===== src/rtl/intersection_model_pkg.sv =====
// Shared types and constants for the intersection model: light colours, lane indices,
// legal non-red lane groups and the per-lane debug state.
package light_package;

  typedef enum logic [1:0] {
    RED    = 2'd0,
    YELLOW = 2'd1,
    GREEN  = 2'd2
  } colors;

  typedef enum logic [1:0] {
    EMPTY = 2'd0,
    WAIT  = 2'd1,
    FLOW  = 2'd2
  } lane_state;

  localparam int NUM_LANES = 5;
  localparam int LANE_ES   = 0;
  localparam int LANE_WS   = 1;
  localparam int LANE_EL   = 2;
  localparam int LANE_WL   = 3;
  localparam int LANE_NS   = 4;

  localparam logic [4:0] GROUP_EW_STR = 5'b00011;
  localparam logic [4:0] GROUP_EAST   = 5'b00101;
  localparam logic [4:0] GROUP_WEST   = 5'b01010;
  localparam logic [4:0] GROUP_LEFTS  = 5'b01100;
  localparam logic [4:0] GROUP_NS     = 5'b10000;

  // A non-red mask is legal when it fits entirely inside one group; all-red fits every group.
  function automatic logic mask_is_legal(input logic [4:0] mask);
    mask_is_legal = ((mask & ~GROUP_EW_STR) == 5'd0) ||
                    ((mask & ~GROUP_EAST)   == 5'd0) ||
                    ((mask & ~GROUP_WEST)   == 5'd0) ||
                    ((mask & ~GROUP_LEFTS)  == 5'd0) ||
                    ((mask & ~GROUP_NS)     == 5'd0);
  endfunction

endpackage


===== src/rtl/intersection_model_lane_queue.sv =====
// One lane of the intersection: vehicle counter fed by arrival pulses and drained
// one vehicle per gap interval while the lane light is green.
module lane_queue
  import light_package::*;
#(
  parameter int QCNT_W     = 4,
  parameter int DEPART_GAP = 2
) (
  input  logic              clk,
  input  logic              reset,
  input  logic              arrive,
  input  logic              green,
  output logic [QCNT_W-1:0] count,
  output logic              departed,
  output logic              overflow,
  output lane_state         state
);

  localparam logic [QCNT_W-1:0] CNT_ZERO = {QCNT_W{1'b0}};
  localparam logic [QCNT_W-1:0] CNT_ONE  = {{(QCNT_W-1){1'b0}}, 1'b1};
  localparam logic [QCNT_W-1:0] CNT_FULL = {QCNT_W{1'b1}};
  localparam logic [3:0]        GAP_LOAD = 4'(DEPART_GAP - 1);

  logic [QCNT_W-1:0] count_r;
  logic [3:0]        gap_r;
  logic              overflow_r;
  logic              depart_s;
  lane_state         state_s;

  // The departure strobe is combinational so the count and the top-level total move on the same edge.
  assign depart_s = green && (count_r != CNT_ZERO) && (gap_r == 4'd0);

  // Queue count with sticky overflow; a simultaneous arrival and departure cancel out, even when full.
  always_ff @(posedge clk) begin
    if (reset) begin
      count_r    <= CNT_ZERO;
      overflow_r <= 1'b0;
    end else begin
      case ({arrive, depart_s})
        2'b10: begin
          if (count_r == CNT_FULL) begin
            overflow_r <= 1'b1;
          end else begin
            count_r <= count_r + CNT_ONE;
          end
        end
        2'b01:   count_r <= count_r - CNT_ONE;
        default: count_r <= count_r;
      endcase
    end
  end

  // Spacing between departures; cleared off-green so the first green cycle may depart.
  always_ff @(posedge clk) begin
    if (reset) begin
      gap_r <= 4'd0;
    end else if (!green) begin
      gap_r <= 4'd0;
    end else if (depart_s) begin
      gap_r <= GAP_LOAD;
    end else if (gap_r != 4'd0) begin
      gap_r <= gap_r - 4'd1;
    end else begin
      gap_r <= gap_r;
    end
  end

  // Debug classification of the lane.
  always_comb begin
    state_s = EMPTY;
    if (count_r == CNT_ZERO) begin
      state_s = EMPTY;
    end else if (green) begin
      state_s = FLOW;
    end else begin
      state_s = WAIT;
    end
  end

  assign count    = count_r;
  assign departed = depart_s;
  assign overflow = overflow_r;
  assign state    = state_s;

endmodule


===== config.mk =====
export PLATFORM = asap7
export DESIGN_NAME = lane_queue
export DESIGN_NICKNAME = d
export VERILOG_FILES = /design/src/rtl/intersection_model_pkg.sv /design/src/rtl/intersection_model_lane_queue.sv
export SDC_FILE = /design/constraint.sdc
export NUM_CORES = 1
export LEC_CHECK = 0
export BUFFER_PORTS_ARGS = -buffer_cell BUFx2_ASAP7_75t_R
export CAP_MARGIN = 25
export CORE_UTILIZATION = 45
export CORNER = TC
export CTS_BUF_LIST = BUFx8_ASAP7_75t_R BUFx16f_ASAP7_75t_R
export DETAILED_ROUTE_END_ITERATION = 8
export HOLD_SLACK_MARGIN = 8.0
export PLACE_DENSITY = 0.66
export SLEW_MARGIN = 25
export SYNTH_ARGS = -nofsm -noshare
export SYNTH_HDL_FRONTEND = slang
export SYNTH_SLANG_ARGS = --single-unit

===== constraint.sdc =====
# times in ps, capacitances in fF
create_clock -name clk -period 330 [get_ports clk]
set_input_delay 16.5 -clock clk [delete_from_list [all_inputs] [get_ports clk]]
set_output_delay 16.5 -clock clk [all_outputs]
set_load 2 [all_outputs]

After elaboration in Yosys (flattened, before gate mapping)
Index checks and enable logic that the tools add are counted.

Equality and inequality tests: 4. Bitwise operators: 1. Multiplexer cells: 6. $add $sub $neg: 3. Reduce and logical (&&, ||, !) cells: 12.

Operators with widths (number): $logic_not 4->1 (2); $pmux 4 s2 (1); $reduce_bool 4->1 (2); $sub 4x1->4 const B (2); $add 4x1->4 const B (1); $eq 4x4->1 const B (1); $mux 2 (2); $mux 4 (1); $reduce_and 2->1 (2); $reduce_bool 2->1 (2); $reduce_or 3->1 (1); $eq 2x1->1 const B (1); $eq 2x2->1 const B (1); $logic_and 1x1->1 (2); $mux 1 (2); $ne 2x2->1 const B (1); $reduce_or 2->1 (1); $not 1->1 (1).

Bits of input ports: 4. Flip-flop bits (word level): 9. Logic and storage cells: 30. Output and inout bits: 8.

Depth between registers and ports, before layout
Gate-level depths: netlist (run 1).

Depth after elaboration: 6. Depth in mapped cells: 8. Gate-level depth less buffers: 8.

Worst setup path after synthesis (run 1)
No wires, ideal clock.

Kind: reg2reg. Start point: register count_r[2] (netlist: count[2]). End point: register count_r[2] (netlist: count[2]). Stages on the path, launching flop included: 9. Required time: 313.0 ps. Period minus slack after synthesis: 280.4 ps. Library setup time: 17.0 ps. Buffers on the path: 0. Setup slack: 49.6 ps. Arrival: 263.5 ps. Cells stage by stage: DFFHQNx1 -> AND4x2 -> OR5x1 -> INVx1 -> FAx1 -> INVx1 -> OR3x1 -> AND4x1 -> AO21x2.

Word-level cells in the longest chain between the ends: 6. Elaborated cells between the ends (all ways): 13. Classes of those cells: add/sub: 2; eq/ne: 4; mux: 2; reduce/logical: 5.

RTL lines: from (decl) (RTL line intersection_model_lane_queue.sv:24) `logic [QCNT_W-1:0] count_r;`; from (signal assigned) (RTL line intersection_model_lane_queue.sv:44) `count_r <= count_r + CNT_ONE;`; from (signal assigned) (RTL line intersection_model_lane_queue.sv:47) `2'b01: count_r <= count_r - CNT_ONE;`; from (signal assigned) (RTL line intersection_model_lane_queue.sv:48) `default: count_r <= count_r;`; parallel branches: the longest is 6 deep, another holds $add 4x1->4.

Several ways; the timed one is not identified. The select of a mux whose other input is x is not followed. A chain may end at the register's enable or synchronous reset.

Final worst setup path (run 1)
Start point: register count_r[1] (netlist: count[1]). End point: register count_r[2] (netlist: count[2]).

The elaborated chain is that of the path after synthesis.

==> implementation parameters, run 1 <==
Parameter                              Value

Timing
  Worst slew margin relative to its limit    83.6%
  Unrepaired setup endpoints after global routing    false
  Total count of max-transition violations in the final report    0
  FMAX    3.51 GHz
  Hold Vio Cnt, Final    0
  Final setup fails    0
  Final-layout setup total negative slack    0 ps
  Period Utilization, post-route    86.3%
  Final Skew    0.891 ps
  Min cycle time layout    285 ps
  Worst Tran Pin Value    52.5 ps

Power
  Proportion of power drawn by flip-flops and latches    27.4%
  Int Power    between 100 and 150 uW
  Pwr per Cell Area    18400 mW/mm^2
  Combinational power share    48.5%
  Part of the total power dissipated in the clock network    24.1%
  Sw Share    roughly 35%
  Total power of the final layout    182 uW
  Leak Pwr    between 8 and 9 nW
  Largest vdd supply drop    0.00460 V
  Switching component of the power    64.7 uW

CTS
  # H-tree levels    1
  Clock Tree Root    BUFx8_ASAP7_75t_R
  Clock Path Buffers    2
  Clock latency on the worst-skew pair    42 ps
  Post-CTS repair timing setup buffer count    0
  Number of buffers created by CTS    3
  CTS clk-pin slew, worst paths    between 10 and 15 ps
  CTS tree    done
  Post-CTS sizing    0
  Clock sink count    9

Worst setup path
  Setup crit start kind    flop
  Cell type of the slowest stage on the worst timing path    DFFHQNx1_ASAP7_75t_R
  Delay of the slowest cell on the worst path    66 ps
  Crit path max fanout    5
  Ordered list of cells on the worst path    AND4x2, OR5x1, INVx1, FAx1, INVx1, OR3x1, AND4x1, AO21x2
  Endpoint type of the worst setup path    flop
  Arrival @ worst endpoint    around 320 ps
  Required arrival time at the worst endpoint    362 ps
  Dominant cell type by count on the critical path    INVx1_ASAP7_75t_R
  Worst Setup Path Type    reg -> reg

Place
  Placement Cell Area    9.19 um^2
  Cell total after placement    100
  PortBufs    11
  DP Wirelength    between 90 and 100 um
  Final weighted congestion in routability-driven placement    0.473

Cells and area
  Number of antenna repair diodes    0
  Layout-stage area growth over the synthesis result    33.9%
  Layout filler cell count    81
  Post-route cell area    slightly below 10 um^2
  Ratio of cells with drive above 1 in the final layout    about two fifths
  Layout net count    84
  Final cell count without fillers    106

Die
  Core area    approximately 15 um^2
  Number of placement rows    14
  Total die area    36.6 um^2
  Die width    ~6 um
  I/O pins    12
  Die extent in y    between 6 and 7 um
  Initial standard-cell utilization of the core    48.9%

Synth
  Number of instances in the synthesized netlist    59
  Register bit total from synthesis    9
  Post-synth net total    64
  Distinct cell type count after synthesis    24
  Primary flip-flop cell chosen by synthesis mapping    DFFHQNx1_ASAP7_75t_R
  Number of warnings issued by yosys    1
  Syn Std Cell Area    7.39 um^2
  Share of flip-flops with an asynchronous set or reset after synthesis    0%
  Average cell area after synthesis    0.125 um^2
  Sequential element share of the synthesized area    35.5%

Worst hold path
  Worst min-delay path category    in -> reg

GRT
  Remaining global-route overflow    0
  Total routing resource utilization after global routing    4.52%
  Maximum number of pins on one net before global-route repair    6
  Vias in the first global route    between 500 and 600
  First-pass GRT wire length    slightly above 200 um

Job
  Max cap viols    0

Route
  Ratio of routed vias to standard cells    between 5 and 6
  Total iterations of the first detailed-routing run    3
  Vias after detailed routing    533
  Post-detailed-route wirelength per cell    1.08 um
  Post-route DRC violation count    0
  Final wirelength    115 um
  1st-iter DRT viols    19
  DRT antenna net count    0

Status
  Result of the run    finished clean
cells in the mapped netlist, drive strengths merged (2+ instances only):
| master | number | area [um^2] |
|---|---|---|
| AOI21 | 3 | 0.350 |
| DFFHQN | 9 | 2.62 |
| OR4 | 3 | 0.335 |
| OA21 | 2 | 0.204 |
| OR2 | 2 | 0.175 |
| AND2 | 3 | 0.321 |
| INV | 12 | 0.569 |
| XNOR2 | 2 | 0.335 |
| NAND3 | 2 | 0.321 |
| NAND2 | 3 | 0.262 |
| OR3 | 5 | 0.437 |
| NOR2 | 2 | 0.175 |
| AND3 | 3 | 0.262 |
| AND4 | 3 | 0.321 |
per-stage QoR:
step / util [%] / hold slack, ps / worst slack, ps
global placement: 60.8 / 36.4 / 43.6
CTS: 65.5 / 18.6 / 45.0
floorplan: - / 11.2 / 49.6
finish: 65.5 / 18.5 / 45.2
global route: 65.5 / 20.7 / 34.8
detailed placement: 60.8 / 36.5 / 41.8
cell families (layout without fill, tap and decap cells):
logic type | Yosys count | in the layout | share of synthesized area [%]
flip-flops | 9 | 9 | 35.5
XOR/XNOR | 2 | 2 | 4.54
adder cells (fa/ha/maj) | 1 | 1 | 2.76
AND/OR/NAND/NOR | 28 | 28 | 39.1
buffers and inverters | 12 | 31 | 7.69
AO/OA/AOI/OAI | 7 | 7 | 10.5
worst max-delay path, delay by kind of cell (launching register included):
| kind | cells | cell delay, ps |
|---|---|---|
| buffers and inverters | 2 | 29 |
| AO/OA/AOI/OAI | 1 | 17 |
| adder cells (fa/ha/maj) | 1 | 22 |
| AND/OR/NAND/NOR | 4 | 139 |
| flip-flops | 1 | 66 |
cell usage in the layout (no fill, tap or decap), types with 3 or more instances in the layout:
master	Yosys	final
OR3x1_ASAP7_75t_R	5	5
BUFx8_ASAP7_75t_R	0	3
AND3x1_ASAP7_75t_R	3	3
INVx1_ASAP7_75t_R	11	12
AOI21x1_ASAP7_75t_R	3	3
BUFx2_ASAP7_75t_R	0	13
DFFHQNx1_ASAP7_75t_R	9	9
NAND2x1_ASAP7_75t_R	3	3
area by class of cell:
| class | count | area (um^2) | share of cell area (%) |
|---|---|---|---|
| inverter | 12 | 0.569 | 5.74 |
| timing repair buffer | 15 | 1.12 | 11.3 |
| sequential | 9 | 2.62 | 26.5 |
| clock buffer | 3 | 0.525 | 5.30 |
| multi-input combinational | 38 | 4.20 | 42.4 |
| clock inverter | 1 | 0.0437 | 0.442 |
| tap | 28 | 0.816 | 8.25 |
flip-flops by register name, indices dropped and copies added, names as in the netlist:
register,flops
overflow,1
count,4
gap_r,4
power by group through the flow:
stage | Sequential (mW) | Combinational (mW) | Clock [mW]
after floorplan | 0.0529 | 0.0646 | 0
after global placement | 0.0507 | 0.0882 | 0
after detailed placement | 0.0507 | 0.0882 | 0
after CTS | 0.0499 | 0.0890 | 0.0440
after global routing | 0.0505 | 0.0927 | 0.0452
final | 0.0499 | 0.0883 | 0.0439
worst paths after layout:
check                               from        to  slack [ps]  cells past startpoint
worst max-delay path            count[1]  count[2]          45                      8
worst min-delay path              arrive  overflow          18                      4
worst max register to register  count[1]  count[2]          45                      8
worst min register to register  overflow  overflow          53                      1
routing by layer:
metal	GRT usage [%]	part of all wire, %	up-vias	wire, um
M7	0	0	-	0
M6	0	0	0	0
M1	-	-	232	-
M4	3.70	11	7	13
M2	10.7	46	273	53
M5	1.35	1.7	0	2
M3	6.76	38	21	44
timing repair:
| item | in CTS | in global routing |
|---|---|---|
| hold buffers | 2 | 0 |
| endpoints found under the hold margin | 2 | 0 |
| endpoints found under the setup margin | 0 | 0 |
No activity file was read; power rests on OpenSTA's default activity.
==> run 2, diff against run 1 <==
- MAX_ROUTING_LAYER: not set -> M5
==> implementation parameters, run 2 (synthesis gave the netlist of run 1 again) <==
Parameter                              Value

Status
  Result of the run    finished clean

CTS
  # H-tree levels    1 (unchanged)
  Clock Tree Root    BUFx8_ASAP7_75t_R
  Post-CTS sizing    0 (unchanged)
  Clock Path Buffers    2 (unchanged)
  Clock latency on the worst-skew pair    42 ps (about the same)
  CTS clk-pin slew, worst paths    11 ps (about the same)
  Clock sink count    9 (unchanged)
  Number of buffers created by CTS    3 (unchanged)
  CTS tree    done

Cells and area
  Post-route cell area    9.90 um^2 (unchanged)
  Number of antenna repair diodes    0 (unchanged)
  Top library cells by usage in the layout, fill and taps aside    13 x BUFx2_ASAP7_75t_R, 12 x INVx1_ASAP7_75t_R, 9 x DFFHQNx1_ASAP7_75t_R
  Layout filler cell count    90 (+11%)
  Final core area utilization    65.5% (unchanged)
  Sequential cell area    2.62 um^2 (unchanged)
  Layout-stage area growth over the synthesis result    33.9% (unchanged)
  Layout net count    84 (unchanged)
  Ratio of cells with drive above 1 in the final layout    41.0% (unchanged)
  Final cell count without fillers    106 (unchanged)
  Total area of multi-input combinational cells    4.20 um^2 (unchanged)
  Most frequent standard cell in the layout excluding fill and tap cells    BUFx2_ASAP7_75t_R

Timing
  FMAX    3.52 GHz (+0.13%)
  Final-layout setup total negative slack    0 ps (unchanged)
  Worst slew margin relative to its limit    83.6% (about the same)
  Hold Vio Cnt, Final    0 (unchanged)
  Final Skew    1.03 ps (+0.135 ps)
  Total count of max-transition violations in the final report    0 (unchanged)
  Min cycle time layout    284 ps (-0.357 ps)
  Unrepaired setup endpoints after global routing    false
  Worst Tran Pin Value    52.6 ps (+0.0701 ps)
  Period Utilization, post-route    86.2% (-0.11 points)
  Final setup fails    0 (unchanged)
  Fin worst setup slack    45.6 ps (+0.357 ps)

Place
  Cell total after placement    100 (unchanged)
  PortBufs    11 (unchanged)
  Worst setup timing slack at the placement stage    42.2 ps (+0.460 ps)
  DP Wirelength    96.5 um (+2.8%)
  Placement Cell Area    9.19 um^2 (unchanged)
  Final weighted congestion in routability-driven placement    0.523 (+11%)

GRT
  Vias in the first global route    516 (+2.4%)
  Remaining global-route overflow    0 (unchanged)
  Maximum number of pins on one net before global-route repair    6 (unchanged)
  Total routing resource utilization after global routing    5.82% (+1.3 points)
  First-pass GRT wire length    200 um (-2.4%)

Worst setup path
  Endpoint type of the worst setup path    flop
  Arrival @ worst endpoint    316 ps (about the same)
  Crit path max fanout    5 (unchanged)
  Worst Setup Path Type    reg -> reg
  Register-to-register setup slack    46 ps (about the same)
  Setup crit start kind    flop
  Startpoint of the most critical register-to-register path    count[1]
  Depth of the worst register-to-register path    8 (unchanged)
  Worst flop-to-flop path endpoint    count[2]
  Required arrival time at the worst endpoint    362 ps (about the same)

Die
  I/O pins    12 (unchanged)
  Die extent in y    6.05 um (unchanged)
  Total die area    36.6 um^2 (unchanged)
  Die width    6.05 um (unchanged)
  Core area    15.1 um^2 (unchanged)
  Initial standard-cell utilization of the core    48.9% (unchanged)
  Number of placement rows    14 (unchanged)

Route
  1st-iter DRT viols    9 (-10)
  Total iterations of the first detailed-routing run    2 (-1)
  Final wirelength    115 um (unchanged)
  Post-route DRC violation count    0 (unchanged)
  Post-detailed-route wirelength per cell    1.08 um (unchanged)
  Vias after detailed routing    546 (+2.4%)
  DRT antenna net count    0 (unchanged)
  Ratio of routed vias to standard cells    5.15 (+2.4%)
  Total M4 wirelength after detailed routing    14 um (+7.7%)
  M3 routed WL    45 um (+2.3%)
  Routed length on M2    52 um (-1.9%)

Worst hold path
  Launch instance of the worst min-delay path    arrive
  Worst hold path endpoint    overflow
  Number of cells traversed by the worst hold path    4 (unchanged)
  Worst min-delay path category    in -> reg

Power
  Largest vdd supply drop    0.00441 V (-4.2%)
  Leak Pwr    8.63 nW (unchanged)
  Pwr per Cell Area    18400 mW/mm^2 (-0.18%)

Job
  Max cap viols    0 (unchanged)
run 2: what timing repair did:
item | CTS | global route
setup buffers | 0 | 0
endpoints found under the hold margin | 2 | 0
hold buffers | 2 | 0
setup endpoints to repair | 0 | 0
run 2: how the worst max path moves through the flow:
stage / end / slack [ps] / from
after floorplan: count[2] / 50 / count[2]
after global placement: count[2] / 43 / count[1]
after detailed placement: count[2] / 42 / count[1]
after CTS: count[2] / 46 / count[1]
after global routing: count[2] / 38 / count[1]
final: count[2] / 46 / count[1]
run 2: layout make-up:
type	count	share of cell area, %
well taps	28	8.25
repair buffers	15	11.3
clock inverters	1	0.442
clock buffers	3	5.30
flip-flops and latches	9	26.5
inverters	12	5.74
multi-input cells	38	42.4
run 2: report_power, final:
part / internal, mW / switching [mW]
clock network: 0.0312 / 0.0124
registers: 0.0437 / 0.00574
logic: 0.0425 / 0.0462
total: 0.117 / 0.0643
run 2: stage by stage:
step                power (mW)  hold slack (ps)
global route             0.189             20.8
CTS                      0.183             18.0
floorplan                0.118             11.2
global placement         0.139             35.8
detailed placement       0.139             36.3
finish                   0.182             18.4
run 2: worst max-delay path: stages, from the launching register on:
cell                  delay, ps
DFFHQNx1_ASAP7_75t_R         65
AND4x2_ASAP7_75t_R           34
OR5x1_ASAP7_75t_R            52
INVx1_ASAP7_75t_R            16
FAx1_ASAP7_75t_R             24
INVx1_ASAP7_75t_R            14
OR3x1_ASAP7_75t_R            22
AND4x1_ASAP7_75t_R           31
AO21x2_ASAP7_75t_R           17
run 2: routing by layer:
metal  GRT usage, %  vias to the layer above  share of wire [%]
M1                -                      233                  -
M6                -                        0                  0
M2             10.0                      284                 45
M3             7.04                       24                 39
M5             1.96                        0                2.6
M4             3.22                        5                 12
M7                -                        -                  0
==> run 3, diff against run 2 <==
- ABC_AREA: not set -> 1
- PLACE_DENSITY: 0.66 -> 0.65
==> implementation parameters, run 3 <==
Parameter                              Value

GRT
  Vias in the first global route    559 (+8.3%)
  Remaining global-route overflow    0 (unchanged)
  First-pass GRT wire length    219 um (+9.5%)
  Total routing resource utilization after global routing    5.44% (-0.38 points)
  Maximum number of pins on one net before global-route repair    6 (unchanged)

Synth
  Number of instances in the synthesized netlist    68 (+15%)
  Post-synth net total    73 (+14%)
  Post-synthesis xor/xnor area fraction    1.85% (-2.7 points)
  Area share of and/or/nand/nor cells after synthesis    37.6% (-1.4 points)
  Primary flip-flop cell chosen by synthesis mapping    DFFHQNx1_ASAP7_75t_R
  Area share of the largest cell type after synthesis    30.4% (-5.1 points)
  Distinct cell type count after synthesis    19 (-21%)
  Sequential element share of the synthesized area    30.4% (-5.1 points)
  Adder-cell share of the synthesized area    2.36% (-0.40 points)
  Compound-gate portion of the synthesized area    20.7% (+10 points)
  Most frequent cells after synthesis    11 x INVx1_ASAP7_75t_R, 9 x DFFHQNx1_ASAP7_75t_R, 6 x NAND2x2_ASAP7_75t_R
  Syn Std Cell Area    8.65 um^2 (+17%)
  Cell type with the highest aggregate area in the netlist    DFFHQNx1_ASAP7_75t_R
  Number of warnings issued by yosys    1 (unchanged)
  Share of flip-flops with an asynchronous set or reset after synthesis    0% (unchanged)
  Leading post-synthesis cells by cell area    DFFHQNx1_ASAP7_75t_R 30%, NAND2x2_ASAP7_75t_R 10%, AOI21x1_ASAP7_75t_R 6.7%
  Register bit total from synthesis    9 (unchanged)
  Average cell area after synthesis    0.127 um^2 (+1.5%)
  Cell with the most instances after synthesis    INVx1_ASAP7_75t_R
  Dominant combinational cell family by area after synthesis    simple AND/OR/NAND/NOR gates

CTS
  Clock sink count    9 (unchanged)
  Clock Path Buffers    2 (unchanged)
  Post-CTS repair timing setup buffer count    0 (unchanged)
  # H-tree levels    1 (unchanged)
  CTS tree    done
  Clock latency on the worst-skew pair    42 ps (about the same)
  CTS clk-pin slew, worst paths    11 ps (about the same)
  Number of buffers created by CTS    3 (unchanged)
  Clock Tree Root    BUFx8_ASAP7_75t_R

Power
  Int Power    98.7 uW (-16%)
  Sw Share    37.3% (+1.9 points)
  Combinational power share    42.8% (-6.0 points)
  Leak Pwr    9.31 nW (+7.9%)
  Part of the total power dissipated in the clock network    27.8% (+3.8 points)
  Proportion of power drawn by flip-flops and latches    29.4% (+2.2 points)
  Largest vdd supply drop    0.00415 V (-6.0%)
  Pwr per Cell Area    14400 mW/mm^2 (-22%)
  Switching component of the power    58.6 uW (-8.8%)

Worst setup path
  Depth of the worst register-to-register path    9 (+1)
  Arrival @ worst endpoint    320 ps (+4 ps)
  Register-to-register setup slack    40 ps (-5 ps)
  Crit path max fanout    4 (-1)
  Worst Setup Path Type    reg -> reg
  Required arrival time at the worst endpoint    361 ps (about the same)
  Startpoint of the most critical register-to-register path    gap_r[0]
  Setup crit start kind    flop
  Endpoint type of the worst setup path    flop
  Worst flop-to-flop path endpoint    count[1]

Route
  Post-detailed-route wirelength per cell    1.11 um (+1.9%)
  Final wirelength    126 um (+9.6%)
  Ratio of routed vias to standard cells    4.96 (-3.6%)
  Total iterations of the first detailed-routing run    2 (unchanged)
  Vias after detailed routing    566 (+3.7%)
  1st-iter DRT viols    12 (+3)
  DRT antenna net count    0 (unchanged)
  Post-route DRC violation count    0 (unchanged)

Die
  Total die area    40.7 um^2 (+11%)
  Die width    6.38 um (+5.5%)
  Initial standard-cell utilization of the core    49.4% (+0.48 points)
  Number of placement rows    15 (+1)
  Die extent in y    6.38 um (+5.5%)
  I/O pins    12 (unchanged)
  Core area    17.5 um^2 (+16%)

Timing
  Final-layout setup total negative slack    0 ps (unchanged)
  Min cycle time layout    290 ps (+5.42 ps)
  Final Skew    1.01 ps (-0.0137 ps)
  Final setup fails    0 (unchanged)
  Unrepaired setup endpoints after global routing    false
  Total count of max-transition violations in the final report    0 (unchanged)
  Hold Vio Cnt, Final    0 (unchanged)
  Worst Tran Pin Value    59.4 ps (+6.88 ps)
  Fin worst setup slack    40.1 ps (-5.42 ps)
  Worst slew margin relative to its limit    81.4% (-2.2 points)
  FMAX    3.45 GHz (-1.9%)
  Period Utilization, post-route    87.8% (+1.6 points)

Cells and area
  Layout net count    90 (+7.1%)
  Top library cells by usage in the layout, fill and taps aside    12 x INVx1_ASAP7_75t_R, 12 x BUFx2_ASAP7_75t_R, 9 x DFFHQNx1_ASAP7_75t_R
  Layout-stage area growth over the synthesis result    26.8%
  Layout filler cell count    100 (+11%)
  Number of antenna repair diodes    0 (unchanged)
  Ratio of cells with drive above 1 in the final layout    46.4% (+5.4 points)

Job
  Max cap viols    0 (unchanged)

Worst hold path
  Launch instance of the worst min-delay path    reset
  Worst hold path endpoint    count[0]
  Number of cells traversed by the worst hold path    4 (unchanged)
  Worst min-delay path category    in -> reg

Place
  DP Wirelength    108 um (+12%)
  Final weighted congestion in routability-driven placement    0.566 (+8.3%)
  PortBufs    11 (unchanged)
  Worst setup timing slack at the placement stage    34.5 ps (-7.76 ps)

Status
  Result of the run    finished clean
-- run 3: per-layer routing --
layer,vias up,global-route usage [%],routed length (um)
M1,244,-,-
M2,290,8.88,51
M3,22,8.30,61
M4,10,1.63,8
M5,0,1.56,4
M6,0,-,0
M7,-,-,0
-- run 3: kinds of logic (layout without fill, tap and decap cells) --
logic type	Yosys count	after routing
DFF	9	9
buffers and inverters	13	29
and+or+nand+nor	28	28
AOI/OAI and AO/OA	16	16
adders and majority gates	1	1
xor gates and xnor gates	1	1
-- run 3: area by class of cell --
| cell class | instances | area, um^2 | share of cell area (%) |
|---|---|---|---|
| multi-input cells | 46 | 5.41 | 49.3 |
| flip-flops and latches | 9 | 2.62 | 23.9 |
| repair buffers | 12 | 0.875 | 7.98 |
| well taps | 30 | 0.875 | 7.98 |
| inverters | 13 | 0.612 | 5.59 |
| clock buffers | 3 | 0.525 | 4.79 |
| clock inverters | 1 | 0.0437 | 0.399 |
-- run 3: through the flow --
stage	utilization [%]	cell area, um^2	power (mW)	hold WS [ps]	cells
after floorplan	-	8.65	0.103	25.5	68
after global placement	59.0	10.3	0.114	51.1	109
after detailed placement	59.0	10.3	0.115	51.4	109
after CTS	62.7	11.0	0.159	21.9	114
after global routing	62.7	11.0	0.163	24.1	114
final	62.7	11.0	0.157	22.6	114
-- run 3: worst max-delay path, stage by stage (launching register included) --
cell and delay [ps]:
DFFHQNx1_ASAP7_75t_R 64, NAND2x2_ASAP7_75t_R 27, NOR2x2_ASAP7_75t_R 17, NAND2x2_ASAP7_75t_R 18
NOR2x2_ASAP7_75t_R 21, NAND2x2_ASAP7_75t_R 19, INVx1_ASAP7_75t_R 15, FAx1_ASAP7_75t_R 55
AOI21x1_ASAP7_75t_R 17, OA21x2_ASAP7_75t_R 23
-- run 3: how the worst max path moves through the flow --
| stage | from | end | slack [ps] |
|---|---|---|---|
| finish | gap_r[0] | count[1] | 40 |
| global route | gap_r[0] | count[1] | 27 |
| CTS | gap_r[0] | count[1] | 38 |
| detailed placement | gap_r[0] | count[1] | 34 |
| global placement | gap_r[1] | count[1] | 38 |
| floorplan | gap_r[0] | count[2] | 47 |
-- run 3: power by group through the flow --
stage	clock network [mW]	registers (mW)	logic (mW)
2_1_floorplan	0	0.0467	0.0561
3_3_place_gp	0	0.0471	0.0673
3_5_place_dp	0	0.0472	0.0676
4_1_cts	0.0441	0.0464	0.0681
5_1_grt	0.0451	0.0466	0.0710
6_report	0.0437	0.0463	0.0674
-- run 3: repair_timing --
item / in CTS / in global routing
hold buffers: 1 / 0
endpoints found under the hold margin: 2 / 0
endpoints found under the setup margin: 0 / 0
gates resized for setup: 0 / 0
